--- src/rtl/sys_ctrl_mb.sv ---
// System controller: decodes UART command frames into RF writes/reads and ALU jobs, returns results to the TX FIFO.
// Optional idle-wait timeout is enabled by defining SYS_CTRL_TIMEOUT_EN.
module sys_ctrl_mb #(
  parameter int FRAME_WIDTH         = 8,
  parameter int ALU_DATA_WIDTH      = 16,
  parameter int OUT_BYTES           = ALU_DATA_WIDTH / FRAME_WIDTH,
  parameter int ALU_FUNC_WIDTH      = 4,
  parameter int REG_FILE_DEPTH      = 16,
  parameter int REG_FILE_ADDR_WIDTH = $clog2(REG_FILE_DEPTH),
  parameter int OPA_ADDR            = 0,
  parameter int OPB_ADDR            = 1,
  parameter int TIMEOUT_CYCLES      = 1024
) (
  input  logic                           CLK,
  input  logic                           RST,
  input  logic [FRAME_WIDTH-1:0]         RX_P_DATA,
  input  logic                           RX_P_VLD,
  input  logic [ALU_DATA_WIDTH-1:0]      ALU_OUT,
  input  logic                           OUT_VALID,
  input  logic [FRAME_WIDTH-1:0]         RdData,
  input  logic                           RdData_Valid,
  input  logic                           FIFO_FULL,
  output logic [ALU_FUNC_WIDTH-1:0]      ALU_FUNC,
  output logic                           ALU_EN,
  output logic                           CLK_EN,
  output logic [REG_FILE_ADDR_WIDTH-1:0] RF_ADDR,
  output logic                           WrEn,
  output logic                           RdEn,
  output logic [FRAME_WIDTH-1:0]         WrData,
  output logic                           WR_INC,
  output logic                           clk_div_en,
  output logic                           BUSY,
  output logic                           CMD_ERR
);

  localparam int IDX_W = (OUT_BYTES > 0) ? $clog2(OUT_BYTES + 1) : 1;

  localparam logic [FRAME_WIDTH-1:0] CMD_WR     = FRAME_WIDTH'(8'hAA);
  localparam logic [FRAME_WIDTH-1:0] CMD_RD     = FRAME_WIDTH'(8'hBB);
  localparam logic [FRAME_WIDTH-1:0] CMD_ALU    = FRAME_WIDTH'(8'hCC);
  localparam logic [FRAME_WIDTH-1:0] CMD_ALU_NO = FRAME_WIDTH'(8'hDD);

  typedef enum logic [3:0] {
    IDLE, WR_ADDR, WR_DATA, RD_ADDR, RD_WAIT, OP_A, OP_B, OP_FN, ALU_WAIT, TX
  } state_t;

  state_t                         state_reg, state_next;
  logic [REG_FILE_ADDR_WIDTH-1:0] addr_reg, addr_next;
  logic [ALU_DATA_WIDTH-1:0]      buf_reg, buf_next;
  logic [IDX_W-1:0]               cnt_reg, cnt_next;
  logic [IDX_W-1:0]               idx_reg, idx_next;

  logic [ALU_FUNC_WIDTH-1:0]      alu_func_reg, alu_func_next;
  logic                           alu_en_reg, alu_en_next;
  logic                           clk_en_reg, clk_en_next;
  logic [REG_FILE_ADDR_WIDTH-1:0] rf_addr_reg, rf_addr_next;
  logic                           wr_en_reg, wr_en_next;
  logic                           rd_en_reg, rd_en_next;
  logic [FRAME_WIDTH-1:0]         wr_data_reg, wr_data_next;
  logic                           wr_inc_reg, wr_inc_next;
  logic                           clk_div_en_reg;
  logic                           busy_reg, busy_next;
  logic                           cmd_err_reg, cmd_err_next;

  logic                           timeout_hit;

  // Result buffer viewed as an array of frames, LSB frame at index 0.
  logic [FRAME_WIDTH-1:0] tx_frames [OUT_BYTES];
  logic [FRAME_WIDTH-1:0] tx_frame;

  for (genvar gi = 0; gi < OUT_BYTES; gi++) begin : g_frames
    assign tx_frames[gi] = buf_reg[gi*FRAME_WIDTH +: FRAME_WIDTH];
  end

  always_comb begin
    tx_frame = '0;
    for (int i = 0; i < OUT_BYTES; i++) begin
      if (idx_reg == IDX_W'(i)) tx_frame = tx_frames[i];
    end
  end

`ifdef SYS_CTRL_TIMEOUT_EN
  localparam int TMO_W = (TIMEOUT_CYCLES > 1) ? $clog2(TIMEOUT_CYCLES) : 1;
  logic [TMO_W-1:0] tmo_reg;
  logic             tmo_counting;
  logic             tmo_strobe;

  assign tmo_counting = (state_reg != IDLE) && (state_reg != TX);
  assign tmo_strobe   = RX_P_VLD || RdData_Valid || OUT_VALID;
  assign timeout_hit  = tmo_counting && !tmo_strobe && (tmo_reg == TMO_W'(TIMEOUT_CYCLES - 1));

  always_ff @(posedge CLK) begin
    if (RST || !tmo_counting || tmo_strobe || timeout_hit) begin
      tmo_reg <= '0;
    end else begin
      tmo_reg <= tmo_reg + 1'b1;
    end
  end
`else
  // Waiting states block indefinitely; TIMEOUT_CYCLES only matters with the timeout build.
  assign timeout_hit = 1'b0 && (TIMEOUT_CYCLES > 0);
`endif

  always_comb begin
    state_next    = state_reg;
    addr_next     = addr_reg;
    buf_next      = buf_reg;
    cnt_next      = cnt_reg;
    idx_next      = idx_reg;
    alu_func_next = alu_func_reg;
    alu_en_next   = 1'b0;
    clk_en_next   = clk_en_reg;
    rf_addr_next  = rf_addr_reg;
    wr_en_next    = 1'b0;
    rd_en_next    = 1'b0;
    wr_data_next  = wr_data_reg;
    wr_inc_next   = 1'b0;
    cmd_err_next  = 1'b0;

    case (state_reg)
      IDLE: begin
        if (RX_P_VLD) begin
          case (RX_P_DATA)
            CMD_WR:     state_next = WR_ADDR;
            CMD_RD:     state_next = RD_ADDR;
            CMD_ALU:    state_next = OP_A;
            CMD_ALU_NO: state_next = OP_FN;
            default:    cmd_err_next = 1'b1;
          endcase
        end
      end
      WR_ADDR: begin
        if (RX_P_VLD) begin
          addr_next  = RX_P_DATA[REG_FILE_ADDR_WIDTH-1:0];
          state_next = WR_DATA;
        end
      end
      WR_DATA: begin
        if (RX_P_VLD) begin
          wr_en_next   = 1'b1;
          rf_addr_next = addr_reg;
          wr_data_next = RX_P_DATA;
          state_next   = IDLE;
        end
      end
      RD_ADDR: begin
        if (RX_P_VLD) begin
          rd_en_next   = 1'b1;
          rf_addr_next = RX_P_DATA[REG_FILE_ADDR_WIDTH-1:0];
          state_next   = RD_WAIT;
        end
      end
      RD_WAIT: begin
        cmd_err_next = RX_P_VLD;
        if (RdData_Valid) begin
          buf_next   = ALU_DATA_WIDTH'(RdData);
          cnt_next   = IDX_W'(1);
          idx_next   = '0;
          state_next = TX;
        end
      end
      OP_A: begin
        if (RX_P_VLD) begin
          wr_en_next   = 1'b1;
          rf_addr_next = REG_FILE_ADDR_WIDTH'(OPA_ADDR);
          wr_data_next = RX_P_DATA;
          state_next   = OP_B;
        end
      end
      OP_B: begin
        if (RX_P_VLD) begin
          wr_en_next   = 1'b1;
          rf_addr_next = REG_FILE_ADDR_WIDTH'(OPB_ADDR);
          wr_data_next = RX_P_DATA;
          state_next   = OP_FN;
        end
      end
      OP_FN: begin
        if (RX_P_VLD) begin
          alu_func_next = RX_P_DATA[ALU_FUNC_WIDTH-1:0];
          alu_en_next   = 1'b1;
          clk_en_next   = 1'b1;
          state_next    = ALU_WAIT;
        end
      end
      ALU_WAIT: begin
        cmd_err_next = RX_P_VLD;
        if (OUT_VALID) begin
          buf_next    = ALU_OUT;
          cnt_next    = IDX_W'(OUT_BYTES);
          idx_next    = '0;
          clk_en_next = 1'b0;
          state_next  = TX;
        end
      end
      TX: begin
        cmd_err_next = RX_P_VLD;
        // A full FIFO freezes the index, so the pending frame is simply re-offered.
        if (!FIFO_FULL) begin
          wr_inc_next  = 1'b1;
          wr_data_next = tx_frame;
          if (idx_reg == cnt_reg - IDX_W'(1)) begin
            idx_next   = '0;
            state_next = IDLE;
          end else begin
            idx_next = idx_reg + IDX_W'(1);
          end
        end
      end
      default: state_next = IDLE;
    endcase

    if (timeout_hit) begin
      state_next   = IDLE;
      cmd_err_next = 1'b1;
      clk_en_next  = 1'b0;
    end

    busy_next = (state_next != IDLE);
  end

  always_ff @(posedge CLK) begin
    if (RST) begin
      state_reg      <= IDLE;
      addr_reg       <= '0;
      buf_reg        <= '0;
      cnt_reg        <= '0;
      idx_reg        <= '0;
      alu_func_reg   <= '0;
      alu_en_reg     <= 1'b0;
      clk_en_reg     <= 1'b0;
      rf_addr_reg    <= '0;
      wr_en_reg      <= 1'b0;
      rd_en_reg      <= 1'b0;
      wr_data_reg    <= '0;
      wr_inc_reg     <= 1'b0;
      clk_div_en_reg <= 1'b0;
      busy_reg       <= 1'b0;
      cmd_err_reg    <= 1'b0;
    end else begin
      state_reg      <= state_next;
      addr_reg       <= addr_next;
      buf_reg        <= buf_next;
      cnt_reg        <= cnt_next;
      idx_reg        <= idx_next;
      alu_func_reg   <= alu_func_next;
      alu_en_reg     <= alu_en_next;
      clk_en_reg     <= clk_en_next;
      rf_addr_reg    <= rf_addr_next;
      wr_en_reg      <= wr_en_next;
      rd_en_reg      <= rd_en_next;
      wr_data_reg    <= wr_data_next;
      wr_inc_reg     <= wr_inc_next;
      clk_div_en_reg <= 1'b1;
      busy_reg       <= busy_next;
      cmd_err_reg    <= cmd_err_next;
    end
  end

  assign ALU_FUNC   = alu_func_reg;
  assign ALU_EN     = alu_en_reg;
  assign CLK_EN     = clk_en_reg;
  assign RF_ADDR    = rf_addr_reg;
  assign WrEn       = wr_en_reg;
  assign RdEn       = rd_en_reg;
  assign WrData     = wr_data_reg;
  assign WR_INC     = wr_inc_reg;
  assign clk_div_en = clk_div_en_reg;
  assign BUSY       = busy_reg;
  assign CMD_ERR    = cmd_err_reg;

endmodule

--- config.mk ---
export PLATFORM = asap7
export DESIGN_NAME = sys_ctrl_mb
export DESIGN_NICKNAME = d
export VERILOG_FILES = /design/src/rtl/sys_ctrl_mb.sv
export SDC_FILE = /design/constraint.sdc
export NUM_CORES = 1
export LEC_CHECK = 0
export BUFFER_PORTS_ARGS = -buffer_cell BUFx2_ASAP7_75t_R
export CAP_MARGIN = 20
export CORE_UTILIZATION = 60
export CORNER = TC
export CTS_BUF_LIST = BUFx8_ASAP7_75t_R
export CTS_CLUSTER_SIZE = 16
export DETAILED_ROUTE_END_ITERATION = 16
export HOLD_SLACK_MARGIN = 2.0
export PLACE_DENSITY = 0.83
export SETUP_SLACK_MARGIN = 5.0
export SYNTH_ARGS = -nofsm -noshare
export SYNTH_HDL_FRONTEND = slang
export SYNTH_SLANG_ARGS = --single-unit
--- constraint.sdc ---
# times in ps, capacitances in fF
create_clock -name CLK -period 610 [get_ports CLK]
set_clock_uncertainty 10 [all_clocks]
set_input_delay 30.5 -clock CLK [delete_from_list [all_inputs] [get_ports CLK]]
set_output_delay 30.5 -clock CLK [all_outputs]
set_load 10 [all_outputs]
Word-level counts from Yosys, hierarchy flattened
Index checks and enable logic that the tools add are counted.

storage, ports and cells
  memory bits (writable) = 0
  bits of input ports = 38
  output and inout port bits = 24
  memories = 0
  register bits = 52
  latch bits = 0
  bits in read-only memories = 0

cells by class
  reduce and logical (&&, ||, !) cells = 22
  divide/modulo/power cells = 0
  bitwise logic cells = 4
  mux-type cells = 43
  magnitude comparators = 0
  multiply operators = 0
  eq/ne operators = 24
  add/sub/neg operators = 2
  shift-type cells = 0

operator list
  cell                                                              number
  4-bit 2-to-1 mux                                                  15
  4-bit case mux with 10 select lines                               1
  8-bit == test (second input constant)                             4
  16-bit 2-to-1 mux                                                 2
  8-bit 2-to-1 mux                                                  4
  16-bit case mux with 2 select lines                               1
  4-bit case mux with 4 select lines                                2
  4-bit by 3-bit == test with 1-bit output (second input constant)  4
  2-bit inequality test (second input constant)                     8
  8-bit case mux with 2 select lines                                1
  2-bit 2-to-1 mux                                                  6
  3-bit AND reduction                                               3
  4-bit by 2-bit == test with 1-bit output (second input constant)  2
  4-bit == test (second input constant)                             2
  4-bit nonzero test                                                2
  2-bit OR reduction                                                4
  1-bit 2-to-1 mux                                                  7
  2-bit case mux with 3 select lines                                1
  2-bit nonzero test                                                3
  3-bit OR reduction                                                2
  5-bit AND reduction                                               1
  4-bit by 1-bit == test with 1-bit output (second input constant)  1
  4-bit logical NOT                                                 1
  1-bit inverter                                                    4
  12 further kinds                                                  14

Logic depth before layout (Yosys ltp)
Gate-level depths: netlist of the first run.

  depth after elaboration = 6
  depth in mapped cells = 8
  gate-level depth less buffers = 5

Worst setup path after synthesis of the first run
OpenSTA, ideal clock, no wires.

  path kind = register to register
  from = register state_reg[2]
  to = register idx_reg[0]
  path slack = 347.7 ps
  cell stages (with the launch flop) = 8
  data required time = 578.4 ps
  buffers on the path = 2
  data arrival time = 230.7 ps
  setup time = 21.6 ps
  period minus slack after synthesis = 262.3 ps
  path through = DFFHQNx1 -> BUFx6f -> INVx3 -> BUFx6f -> OR4x1 -> OR3x1 -> OR3x1 -> AOI21x1

on the way
  word-level cells in the longest chain between the ends = 3
  elaborated cells on any way between the ends = 9
  classes of those cells = 6 x eq/ne; 1 x mux; 2 x reduce/logical

ends and longest elaborated chain
  element                                                                       line  source
  start, declared                                                               47    state_t state_reg, state_next;
  start signal, assigned                                                        241   state_reg <= state_next;
  4-bit == test or 4-bit by 3-bit == test with 1-bit output (tied branches)     120   case (state_reg)
  2-bit inequality test (no source line) or 3-bit nonzero test (tied branches)  -
  4-bit AND reduction (no source line)                                          -
  end signal, assigned                                                          245   idx_reg <= idx_next;
  end, declared                                                                 51    logic [IDX_W-1:0] idx_reg, idx_next;

Several ways; a longest one is shown, not always the timed one.
A chain may end at the register's enable or synchronous reset.

Final worst setup path of the first run
  from = register state_reg[3]
  to = register buf_reg[12]

on the way
  word-level cells in the longest chain between the ends = 3
  elaborated cells on any way between the ends = 7
  classes of those cells = 4 x eq/ne; 1 x mux; 2 x reduce/logical

ends and longest elaborated chain
  element                                                                       line  source
  4-bit by 3-bit == test with 1-bit output or 4-bit == test (tied branches)     120
  2-bit inequality test (no source line) or 2-bit nonzero test (tied branches)  -
  3-bit AND reduction (no source line)                                          -
  end signal, assigned                                                          243   buf_reg <= buf_next;
  end, declared                                                                 49    logic [ALU_DATA_WIDTH-1:0] buf_reg, buf_next;

Several ways; a longest one is shown, not always the timed one.

==> impl_results.md, run 1 <==
* Crit. End Element: register
* CP max-delay cell: DFFHQNx1
* Startpoint Class: register
* First-pass iteration count of the detailed router at 4
* Fmax at 2550 MHz
* Min-Delay Startpoint: RX_P_VLD
* Clock latency on the worst-skew pair at 50 ps
* Hpwl dp at 608 um
* PortBufs at 61
* RR Startpoint: state_reg[3]$_SDFF_PP0_
* Critical path type: reg2reg
* Pwr/cell area at around 3700 nW/um^2
* Max Slew Vio Count at 0
* Cells after Synth at around 350
* Non-Filler Instances at 457
* Drt drc at 0
* # nets final at around 430
* Fin. Hold Viols at 0
* Synth cell types at 36
* CP required at 642 ps
* Clock group share of total power at between 30% and 40%
* Clock Tree Root: BUFx8
* Share of the synthesized area in the top cell type at 34.5%
* Total CTS buffers at 5
* Flops & latches, synth at 52
* Reg power frac at 55.8%
* Initial Util at between 60% and 70%
* Hold Path Stages at 2
* Busiest grt layer: M2
* CTS tree: done
* Setup bufs post-CTS at 0
* Number of vias per cell at 7.11
* Maxcap violations at 0
* Unrepaired setup endpoints after global routing: false
* Worst-case reg-to-reg path depth at 5
* CP startpoint: state_reg[3]$_SDFF_PP0_
* Via count at approximately 3200
* Vias in the first global route at 2989
* Final setup vio count at 0
* Leak pwr at 0.0508 uW
* Largest stage delay, worst path at 126 ps
* Max H-tree Level at 2
* Outcome: finished clean
* DP Cell Count at 450
* NetSw at 40.7 uW
* Arr. time, crit path at 424 ps
* Final worst path period share at around 64%
* Sequential share of the synthesized area at 34.5%
* Die ar. at 112 sq um
* Num rows at 31
* Combinational share of power at 7.0%
* Crit-path cells: INVx2 > AND5x2 > OR2x2 > OA21x2 > NOR2x1
* Layout Area Growth over Synthesis at 10.6%
* Reg2reg setup slack at 218 ps
* Total core area at 71.4 sq um
* Worst IR Drop VDD at roughly 1.3 mV
* Sw Ratio at 22.4%
* Synth area leader: DFFHQNx1
* # diodes at 0
* Io pins at 62
* GRT overflow at 0
* Post-DRT Antenna Nets at 0
* Gpl congestion at 0.554
* Clk slew on worst S/H paths at 20 ps
* Chip Width at ~11 um
* Routed WL per cell at 1.82 um
* Die height at 10.6 um
* Int Pwr at 141 uW
* Mapped Area at 44.0 sq um
* M2 Use GR at 21.3%
* Synth area leaders: DFFHQNx1 34%, OA211x2 11%, NAND2x1 5.4%
* Initial drt markers at roughly 130
* Min Tclk post-route at 392 ps
* Crit-path max FO at 30
* Largest net degree at the start of global routing at 37
* Setup_tns at 0 ps
* Post-CTS Resized at 0
* Hold-fix buffers at CTS at 0
* CTS sink count at 52
* Worst r2r dst: buf_reg[12]$_SDFFE_PP0P_
* Global-route wire length before repair at 1340 um
* Relative slew slack at 28.0%
* GRT Total Usage at 9.18%
* Syn nets at 391
* Avg Synthesized Cell Area at about 0.12 sq um
* Clk buf depth at 2
* Hold Path Class: in2reg
* M4 usage at 3.18%
* M3 GRT Util at 17.7%
* WHS Endpoint: WrEn$_SDFF_PP0_
* WL final at 830 um
* Yosys Warn Count at 1
* Max reg flops at 16
* Tightest Pin Transition at 230 ps
* Share of post-route cells with drive strength above 1 at 41.3%
worst max-delay path by stage:
stage / endpoint / slack, ps / cells past startpoint
final: buf_reg[12]$_SDFFE_PP0P_ / 218 / 5
after global routing: BUSY$_SDFF_PP0_ / 209 / 5
after CTS: BUSY$_SDFF_PP0_ / 226 / 5
after detailed placement: buf_reg[15]$_SDFFE_PP0P_ / 226 / 5
after global placement: buf_reg[15]$_SDFFE_PP0P_ / 233 / 5
after floorplan: idx_reg[0]$_SDFFE_PP0P_ / 348 / 7
cell type report:
class                   count  area (sq um)
multi-input cells         225          23.8
fillers                   409          22.8
flip-flops and latches     52          15.2
repair buffers             61          4.45
inverters                  50          2.29
well taps                  62          1.81
clock buffers               6          1.05
clock inverters             1         0.102
cells in the mapped netlist:
library cell / instances
OA21x2: 19
AO21x1: 16
OR5x1: 3
AND5x2: 1
NAND2x1: 27
INVx2: 2
BUFx6f: 7
BUFx12f: 1
INVx3: 1
OAI21x1: 3
OR2x2: 4
AO31x2: 2
DFFHQNx1: 52
AO22x1: 9
NOR2x2: 2
BUFx4f: 2
AND5x1: 3
OAI22x1: 1
NOR2x1: 21
BUFx2: 12
OR3x1: 21
OA31x2: 2
AND2x4: 1
INVx4: 1
NOR3x1: 1
OR4x1: 5
XNOR2x2: 2
AOI211x1: 4
AND4x1: 8
INVx1: 46
AOI21x1: 2
AND3x1: 10
AND2x2: 14
XOR2x2: 2
OA211x2: 42
BUFx3: 4
layer usage:
| metal | wire length, um | vias up |
|---|---|---|
| M5 | 28 | 0 |
| M6 | 0 | 0 |
| M4 | 100 | 38 |
| M3 | 391 | 216 |
| M1 | - | 1304 |
| M7 | 0 | - |
| M2 | 310 | 1690 |
cells by family after synthesis:
logic type / synth area share, %
AO/OA/AOI/OAI: 26.7
XOR/XNOR: 1.46
buffers and inverters: 11.4
flip-flops: 34.5
AND/OR/NAND/NOR: 25.9
power groups by stage:
| stage | sequential [uW] | clock, uW | combinational [uW] |
|---|---|---|---|
| 2_1_floorplan | 105 | 0 | 7.13 |
| 3_3_place_gp | 105 | 0 | 12.5 |
| 3_5_place_dp | 105 | 0 | 12.6 |
| 4_1_cts | 102 | 67.9 | 12.7 |
| 5_1_grt | 101 | 70.6 | 13.2 |
| 6_report | 101 | 67.6 | 12.7 |
through the flow:
stage | instance area (sq um) | power (uW) | hold WS [ps] | setup slack [ps] | utilization, %
CTS | 48.7 | 182 | 2.75 | 226 | 68.1
finish | 48.7 | 182 | 4.06 | 218 | 68.1
global route | 48.7 | 185 | 4.20 | 209 | 68.1
detailed placement | 47.5 | 118 | 47.8 | 226 | 66.5
floorplan | 44.0 | 112 | 39.9 | 348 | -
global placement | 47.5 | 118 | 48.2 | 233 | 66.5
cells in the final DEF (no fill, tap or decap), types with 5 or more instances in the layout:
| cell | count |
|---|---|
| NOR2x1 | 21 |
| BUFx8 | 6 |
| BUFx2 | 61 |
| AO21x1 | 16 |
| OA211x2 | 42 |
| AND3x1 | 10 |
| DFFHQNx1 | 52 |
| OA21x2 | 19 |
| OR3x1 | 21 |
| AO22x1 | 9 |
| NAND2x1 | 27 |
| INVx1 | 46 |
| AND4x1 | 8 |
| AND2x2 | 14 |
| OR4x1 | 5 |
critical path: cells and delay by family (launching register included):
kind	cells	cell delay, ps
simple gates	3	157
flops	1	126
buf+inv	1	47
compound gates	1	36
No activity file was read; power rests on OpenSTA's default activity.
==> inputs of run 2 (changes only) <==
--- a/config.mk
+++ b/config.mk
@@ -5,15 +5,16 @@
 export SDC_FILE = /design/constraint.sdc
 export NUM_CORES = 1
 export LEC_CHECK = 0
+export ABC_AREA = 1
 export BUFFER_PORTS_ARGS = -buffer_cell BUFx2_ASAP7_75t_R
 export CAP_MARGIN = 20
-export CORE_UTILIZATION = 60
+export CORE_UTILIZATION = 58
 export CORNER = TC
 export CTS_BUF_LIST = BUFx8_ASAP7_75t_R
 export CTS_CLUSTER_SIZE = 16
 export DETAILED_ROUTE_END_ITERATION = 16
 export HOLD_SLACK_MARGIN = 2.0
-export PLACE_DENSITY = 0.83
+export PLACE_DENSITY = 0.8
 export SETUP_SLACK_MARGIN = 5.0
 export SYNTH_ARGS = -nofsm -noshare
 export SYNTH_HDL_FRONTEND = slang
==> constraint.sdc (replaced) <==
# times in ps, capacitances in fF
create_clock -name CLK -period 400 [get_ports CLK]
set_clock_uncertainty 10 [all_clocks]
set_input_delay 20 -clock CLK [delete_from_list [all_inputs] [get_ports CLK]]
set_output_delay 20 -clock CLK [all_outputs]
set_load 10 [all_outputs]
==> run 2 against run 1 <==
Combinational power rose by 120%. Maximum frequency is 17% higher. Sequential share of layout area fell by 2.5 points. Largest cell class unchanged. Global-route usage decreased by 0.21 points. Highest routed layer unchanged.
==> impl_results.md, run 2 <==
* Outcome: finished clean (unchanged)
* Worst-case reg-to-reg path depth at 8 (was 5)
* Crit-path cells: INVx1 > NOR2x1 > OAI21x1 > INVx2 > AO21x1 > BUFx3 > AOI21x1 > AOI21x1 (was INVx2 > AND5x2 > OR2x2 > OA21x2 > NOR2x1)
* Routed WL per cell at 1.58 um (was 1.82 um)
* CP required at 427 ps (was 642 ps)
* GRT Total Usage at 8.97% (was 9.18%)
* Hpwl dp at 613 um (was 608 um)
* Clock latency on the worst-skew pair at 50 ps (about the same)
* Initial drt markers at 79 (was 125)
* Syn nets at 405 (was 391)
* Commonest cells post-synth: 67 x INVx1, 52 x DFFHQNx1, 44 x OA21x2 (was 52 x DFFHQNx1, 46 x INVx1, 42 x OA211x2)
* WL final at 813 um (was 830 um)
* Mapped Area at 44.3 sq um (was 44.0 sq um)
* Crit. End Element: register (unchanged)
* Top cell by count, worst path: AOI21x1
* Max reg flops at 16 (unchanged)
* CTS tree: done (unchanged)
* Die ar. at 115 sq um (was 112 sq um)
* Most common cell after layout, fill and taps aside: BUFx2 (unchanged)
* # nets final at 489 (was 433)
* Fmax at 2990 MHz (was 2550 MHz)
* Adder-cell share of the synthesized area at 0% (unchanged)
* Critical path buffers and inverters at 3 (was 1)
* PortBufs at 61 (unchanged)
* Cell depth of the worst setup path at 8 (was 5)
* Synth cell types at 29 (was 36)
* Total core area at 75.1 sq um (was 71.4 sq um)
* Layout Area Growth over Synthesis at 19.1% (was 10.6%)
* Chip Width at 10.7 um (was 10.6 um)
* Unrepaired setup endpoints after global routing: false (unchanged)
* Critical path type: reg2reg (unchanged)
* Total CTS buffers at 5 (unchanged)
* Drt drc at 0 (unchanged)
* Setup bufs post-CTS at 0 (unchanged)
* CTS sink count at 52 (unchanged)
* Number of vias per cell at 6.14 (was 7.11)
* Relative slew slack at 58.1% (was 28.0%)
* Top-count cell post-synth: INVx1 (was DFFHQNx1)
* Min Tclk post-route at 335 ps (was 392 ps)
* Main combinational cell family by area after synthesis: compound AO/OA/AOI/OAI gates (unchanged)
* Via count at 3170 (was 3248)
* Arr. time, crit path at 362 ps (was 424 ps)
* Reg2reg setup slack at 65 ps (was 218 ps)
* Max Slew Vio Count at 0 (unchanged)
* Pwr/cell area at 5470 nW/um^2 (was 3740 nW/um^2)
* Die height at 10.7 um (was 10.6 um)
* Clock Tree Root: BUFx8 (unchanged)
* Avg Synthesized Cell Area at 0.121 sq um (was 0.125 sq um)
* Post-CTS Resized at 0 (unchanged)
* Share of post-route cells with drive strength above 1 at 42.3% (was 41.3%)
* GRT overflow at 0 (unchanged)
* RR Startpoint: state_reg[0]$_SDFF_PP0_ (was state_reg[3]$_SDFF_PP0_)
* Most frequent cells in the layout: 91 x BUFx2, 67 x INVx1, 52 x DFFHQNx1 (was 61 x BUFx2, 52 x DFFHQNx1, 46 x INVx1)
* Top delay family on crit path: compound AO/OA/AOI/OAI gates (was simple AND/OR/NAND/NOR gates)
* Post-synthesis xor/xnor area fraction at 1.09% (was 1.46%)
* Worst IR Drop VDD at 2.23 mV (was 1.29 mV)
* Compound-Gate Fraction of Synth Area at 31.6% (was 26.7%)
* Setup_tns at 0 ps (unchanged)
* Synth area leader: DFFHQNx1 (unchanged)
* Hold Path Class: in2reg (unchanged)
* Num rows at 32 (was 31)
* Initial Util at 59.0% (was 61.6%)
* Asr flop ratio synth at 0% (unchanged)
* Io pins at 62 (unchanged)
* Leak pwr at 0.0531 uW (was 0.0508 uW)
* Max H-tree Level at 2 (unchanged)
* Startpoint Class: register (unchanged)
* Largest stage delay, worst path at 74 ps (was 126 ps)
* Post-DRT Antenna Nets at 0 (unchanged)
* CP max-delay cell: DFFHQNx1 (unchanged)
* Flops & latches, synth at 52 (unchanged)
* Tightest Pin Transition at 134 ps (was 230 ps)
* Crit-path max FO at 13 (was 30)
* Fin. Hold Viols at 0 (unchanged)
* Maxcap violations at 0 (unchanged)
* # diodes at 0 (unchanged)
* Vias in the first global route at 2998 (was 2989)
* Sequential share of the synthesized area at 34.2% (was 34.5%)
* Global-route wire length before repair at 1330 um (was 1340 um)
* Clk slew on worst S/H paths at 20 ps (about the same)
* Final worst path period share at 83.7% (was 64.3%)
* Top_reg_cell synth: DFFHQNx1 (unchanged)
* Largest net degree at the start of global routing at 25 (was 37)
* Hold slack at 2.79 ps (was 4.06 ps)
* Final setup vio count at 0 (unchanged)
* Yosys Warn Count at 1 (unchanged)
* CP endpoint: WrData[1]$_SDFFE_PP0P_ (was buf_reg[12]$_SDFFE_PP0P_)
* Synth area leaders: DFFHQNx1 34%, OA21x2 10%, AOI21x1 6.8% (was DFFHQNx1 34%, OA211x2 11%, NAND2x1 5.4%)
* Cells after Synth at 367 (was 353)
* Gpl congestion at 0.535 (was 0.554)
* CP startpoint: state_reg[0]$_SDFF_PP0_ (was state_reg[3]$_SDFF_PP0_)
* First-pass iteration count of the detailed router at 3 (was 4)
* Simple-Gate Fraction of Synth Area at 22.3% (was 25.9%)
* Worst r2r dst: WrData[1]$_SDFFE_PP0P_ (was buf_reg[12]$_SDFFE_PP0P_)
* Share of the synthesized area in the top cell type at 34.2% (was 34.5%)
* Clk buf depth at 2 (unchanged)
## run 2: worst reg2reg max path: stages (launching register included)
cell and delay (ps):
DFFHQNx1 74, INVx1 23, NOR2x1 30, OAI21x1 25, INVx2 18, AO21x1 71, BUFx3 46, AOI21x1 12
AOI21x1 13
## run 2: routing by layer
| metal | track usage [%] | wire length [um] | vias to the layer above |
|---|---|---|---|
| M1 | - | - | 1344 |
| M2 | 20.9 | 329 | 1630 |
| M3 | 17.7 | 377 | 161 |
| M4 | 2.73 | 77 | 35 |
| M5 | 2.50 | 29 | 0 |
| M6 | 0 | 0 | 0 |
| M7 | 0 | 0 | - |
## run 2: repair_timing
item                                   CTS  global route
setup endpoints to repair                0             0
hold buffers                            25             5
endpoints found under the hold margin   34             5
## run 2: through the flow
step	setup WS, ps	power [uW]	area, sq um	cells	utilization (%)
floorplan	100	176	44.3	367	-
global placement	67.6	184	49.3	477	65.6
detailed placement	62.4	184	49.3	477	65.6
CTS	58.3	289	52.3	510	69.6
global route	50.9	296	52.8	516	70.3
finish	65.1	289	52.8	516	70.3
## run 2: area by class of cell
type,count,area (sq um)
Sequential cell,52,15.2
Timing Repair Buffer,95,7.04
Inverter,70,3.13
Tap cell,64,1.87
Fill cell,434,22.3
Clock inverter,2,0.175
Clock buffer,6,1.05
Multi-Input combinational cell,227,24.4
## run 2: kinds of logic after synthesis
group,count (synthesis)
buffers and inverters,88
flip-flops,52
XOR/XNOR,3
AO/OA/AOI/OAI,122
AND/OR/NAND/NOR,102
## run 2: worst min-delay path by stage
stage	from	end	slack [ps]	cells past startpoint
after floorplan	RX_P_DATA[3]	RF_ADDR[3]$_SDFFE_PP0P_	18	2
after global placement	RX_P_DATA[7]	WrData[7]$_SDFFE_PP0P_	40	3
after detailed placement	RX_P_DATA[7]	WrData[7]$_SDFFE_PP0P_	40	3
after CTS	FIFO_FULL	WR_INC$_SDFF_PP0_	2	4
after global routing	RdData[3]	buf_reg[3]$_SDFFE_PP0P_	3	3
final	ALU_OUT[6]	buf_reg[6]$_SDFFE_PP0P_	3	3
## run 2: power by group
part | switching, uW | total (uW) | internal [uW]
Sequential | 0.413 | 155 | 154
Clock | 53.1 | 107 | 53.6
Combinational | 15.1 | 27.9 | 12.7
==> inputs of run 3 (changes only) <==
==> constraint.sdc (replaced) <==
# times in ps, capacitances in fF
create_clock -name CLK -period 340 [get_ports CLK]
set_clock_uncertainty 10 [all_clocks]
set_input_delay 17 -clock CLK [delete_from_list [all_inputs] [get_ports CLK]]
set_output_delay 17 -clock CLK [all_outputs]
set_load 10 [all_outputs]
==> run 3 against run 2 <==
Final area increased by 0.47%. Highest routed layer unchanged. Routed wire length unchanged. Global-route usage increased by 0.22 points. Die area unchanged. First-iteration DRC count decreased by 29%. Register-to-register slack got worse by 37 ps. Critical path type unchanged. Largest cell class unchanged.
==> impl_results.md, run 3 (synthesis gave the netlist of run 2 again) <==
* Outcome: finished clean (unchanged)
* GRT Total Usage at 9.20% (was 8.97%)
* Largest net degree at the start of global routing at 26 (was 25)
* Fill cells at 396 (was 434)
* Hold Path Stages at 3 (unchanged)
* Relative slew slack at 66.2% (was 58.1%)
* CTS tree: done (unchanged)
* CP endpoint: buf_reg[7]$_SDFFE_PP0P_ (was WrData[1]$_SDFFE_PP0P_)
* Io pins at 62 (unchanged)
* Crit. End Element: register (unchanged)
* Tightest Pin Transition at 108 ps (was 134 ps)
* Global-route wire length before repair at 1380 um (was 1330 um)
* Hold Path Class: in2reg (unchanged)
* Startpoint Class: register (unchanged)
* Reg2reg setup slack at 28 ps (was 65 ps)
* Most frequent cells in the layout: 96 x BUFx2, 67 x INVx1, 52 x DFFHQNx1 (was 91 x BUFx2, 67 x INVx1, 52 x DFFHQNx1)
* Die ar. at 115 sq um (unchanged)
* Total CTS buffers at 5 (unchanged)
* Worst-case reg-to-reg path depth at 7 (was 8)
* Share of post-route cells with drive strength above 1 at 42.9% (was 42.3%)
* Fmax at 3210 MHz (was 2990 MHz)
* Routed WL per cell at 1.56 um (was 1.58 um)
* Unrepaired setup endpoints after global routing: false (unchanged)
* Max H-tree Level at 2 (unchanged)
* CP required at 367 ps (was 427 ps)
* Pwr/cell area at 6160 nW/um^2 (was 5470 nW/um^2)
* Cell area after layout at 53.1 sq um (was 52.8 sq um)
* Fin. Hold Viols at 0 (unchanged)
* WL M3 at 380 um (was 377 um)
* Gpl congestion at 0.533 (was 0.535)
* WL final at 813 um (unchanged)
* CP startpoint: state_reg[2]$_SDFF_PP0_ (was state_reg[0]$_SDFF_PP0_)
* Vias in the first global route at 3147 (was 2998)
* Largest stage delay, worst path at 68 ps (was 74 ps)
* Clk slew on worst S/H paths at 18 ps (was 20 ps)
* Worst r2r dst: buf_reg[7]$_SDFFE_PP0P_ (was WrData[1]$_SDFFE_PP0P_)
* Arr. time, crit path at 339 ps (was 362 ps)
* Total core area at 75.1 sq um (unchanged)
* Num rows at 32 (unchanged)
* CTS sink count at 52 (unchanged)
* Placed Area at 49.5 sq um (was 49.3 sq um)
* Max reg flops at 16 (unchanged)
* Initial Util at 59.0% (unchanged)
* Clk buf depth at 2 (unchanged)
* Top cell by count, worst path: NOR2x1 (was AOI21x1)
* Via count at 3238 (was 3170)
* Most common cell after layout, fill and taps aside: BUFx2 (unchanged)
* Maxcap violations at 0 (unchanged)
* Post-DRT Antenna Nets at 0 (unchanged)
* Wire length on M4 at 76 um (was 77 um)
* Initial drt markers at 56 (was 79)
* Hpwl dp at 609 um (was 613 um)
* GRT overflow at 0 (unchanged)
* Number of vias per cell at 6.21 (was 6.14)
* Post-CTS Resized at 0 (unchanged)
* # diodes at 0 (unchanged)
* Setup_tns at 0 ps (unchanged)
* Crit-path cells: INVx1 > NOR2x1 > NAND2x2 > NOR2x1 > AO22x1 > BUFx2 > OA21x2 (was INVx1 > NOR2x1 > OAI21x1 > INVx2 > AO21x1 > BUFx3 > AOI21x1 > AOI21x1)
* PortBufs at 61 (unchanged)
* Worst IR Drop VDD at 2.19 mV (was 2.23 mV)
* # nets final at 495 (was 489)
* Leak pwr at 0.0537 uW (was 0.0531 uW)
* Min-Delay Startpoint: ALU_OUT[2] (was ALU_OUT[6])
* DRT M2 WL at 329 um (unchanged)
* Drt drc at 0 (unchanged)
* CP max-delay cell: DFFHQNx1 (unchanged)
* Crit-path max FO at 18 (was 13)
* Layout Area Growth over Synthesis at 19.7% (was 19.1%)
* Die height at 10.7 um (unchanged)
* First-pass iteration count of the detailed router at 3 (unchanged)
* Critical path type: reg2reg (unchanged)
* Final worst path period share at 91.7% (was 83.7%)
* Min Tclk post-route at 312 ps (was 335 ps)
* Final setup vio count at 0 (unchanged)
* Clock latency on the worst-skew pair at 49 ps (was 50 ps)
* RR Startpoint: state_reg[2]$_SDFF_PP0_ (was state_reg[0]$_SDFF_PP0_)
* Clock Tree Root: BUFx8 (unchanged)
* Chip Width at 10.7 um (unchanged)
* Max Slew Vio Count at 0 (unchanged)
[run 3: routing by layer]
layer,up-vias,part of all wire [%],global-route usage (%)
M7,-,0,0
M6,0,0,0
M5,0,3.1,1.94
M4,34,9.3,2.87
M3,158,47,18.7
M2,1691,40,21.3
M1,1355,-,-
[run 3: layout make-up]
type | instances | area, sq um | share of cell area [%]
Tap cell | 64 | 1.87 | 3.52
Multi-Input combinational cell | 227 | 24.4 | 46.0
Timing Repair Buffer | 101 | 7.49 | 14.1
Clock inverter | 2 | 0.146 | 0.275
Inverter | 70 | 3.13 | 5.91
Sequential cell | 52 | 15.2 | 28.6
Clock buffer | 5 | 0.875 | 1.65
[run 3: metrics by stage]
step	instances	hold WS [ps]	setup WS, ps	util [%]	total power, uW
2_1_floorplan	367	14.7	40.3	-	207
3_3_place_gp	479	36.0	34.1	65.9	216
3_5_place_dp	479	37.0	34.1	65.9	216
4_1_cts	521	3.08	28.9	70.7	327
5_1_grt	521	3.00	12.8	70.7	333
6_report	521	3.08	28.1	70.7	327
[run 3: report_power, final]
part / switching, uW / internal (uW)
registers: 0.468 / 182
clock network: 59.1 / 52.7
logic: 17.8 / 15.0
[run 3: what timing repair did]
action,CTS,global route
hold buffers,35,0
setup buffers,0,0
endpoints found under the hold margin,37,0
[run 3: worst min-delay path by stage]
stage                                          to
final                     buf_reg[2]$_SDFFE_PP0P_
after global routing      buf_reg[2]$_SDFFE_PP0P_
after CTS                 buf_reg[2]$_SDFFE_PP0P_
after detailed placement        WR_INC$_SDFF_PP0_
after global placement          WR_INC$_SDFF_PP0_
after floorplan           RF_ADDR[3]$_SDFFE_PP0P_
[run 3: worst max-delay path: cells and delay by family, from the launching register on]
| family | cells | cell delay, ps |
|---|---|---|
| AOI/OAI and AO/OA | 2 | 63 |
| buffers and inverters | 2 | 45 |
| DFF | 1 | 68 |
| and+or+nand+nor | 3 | 110 |
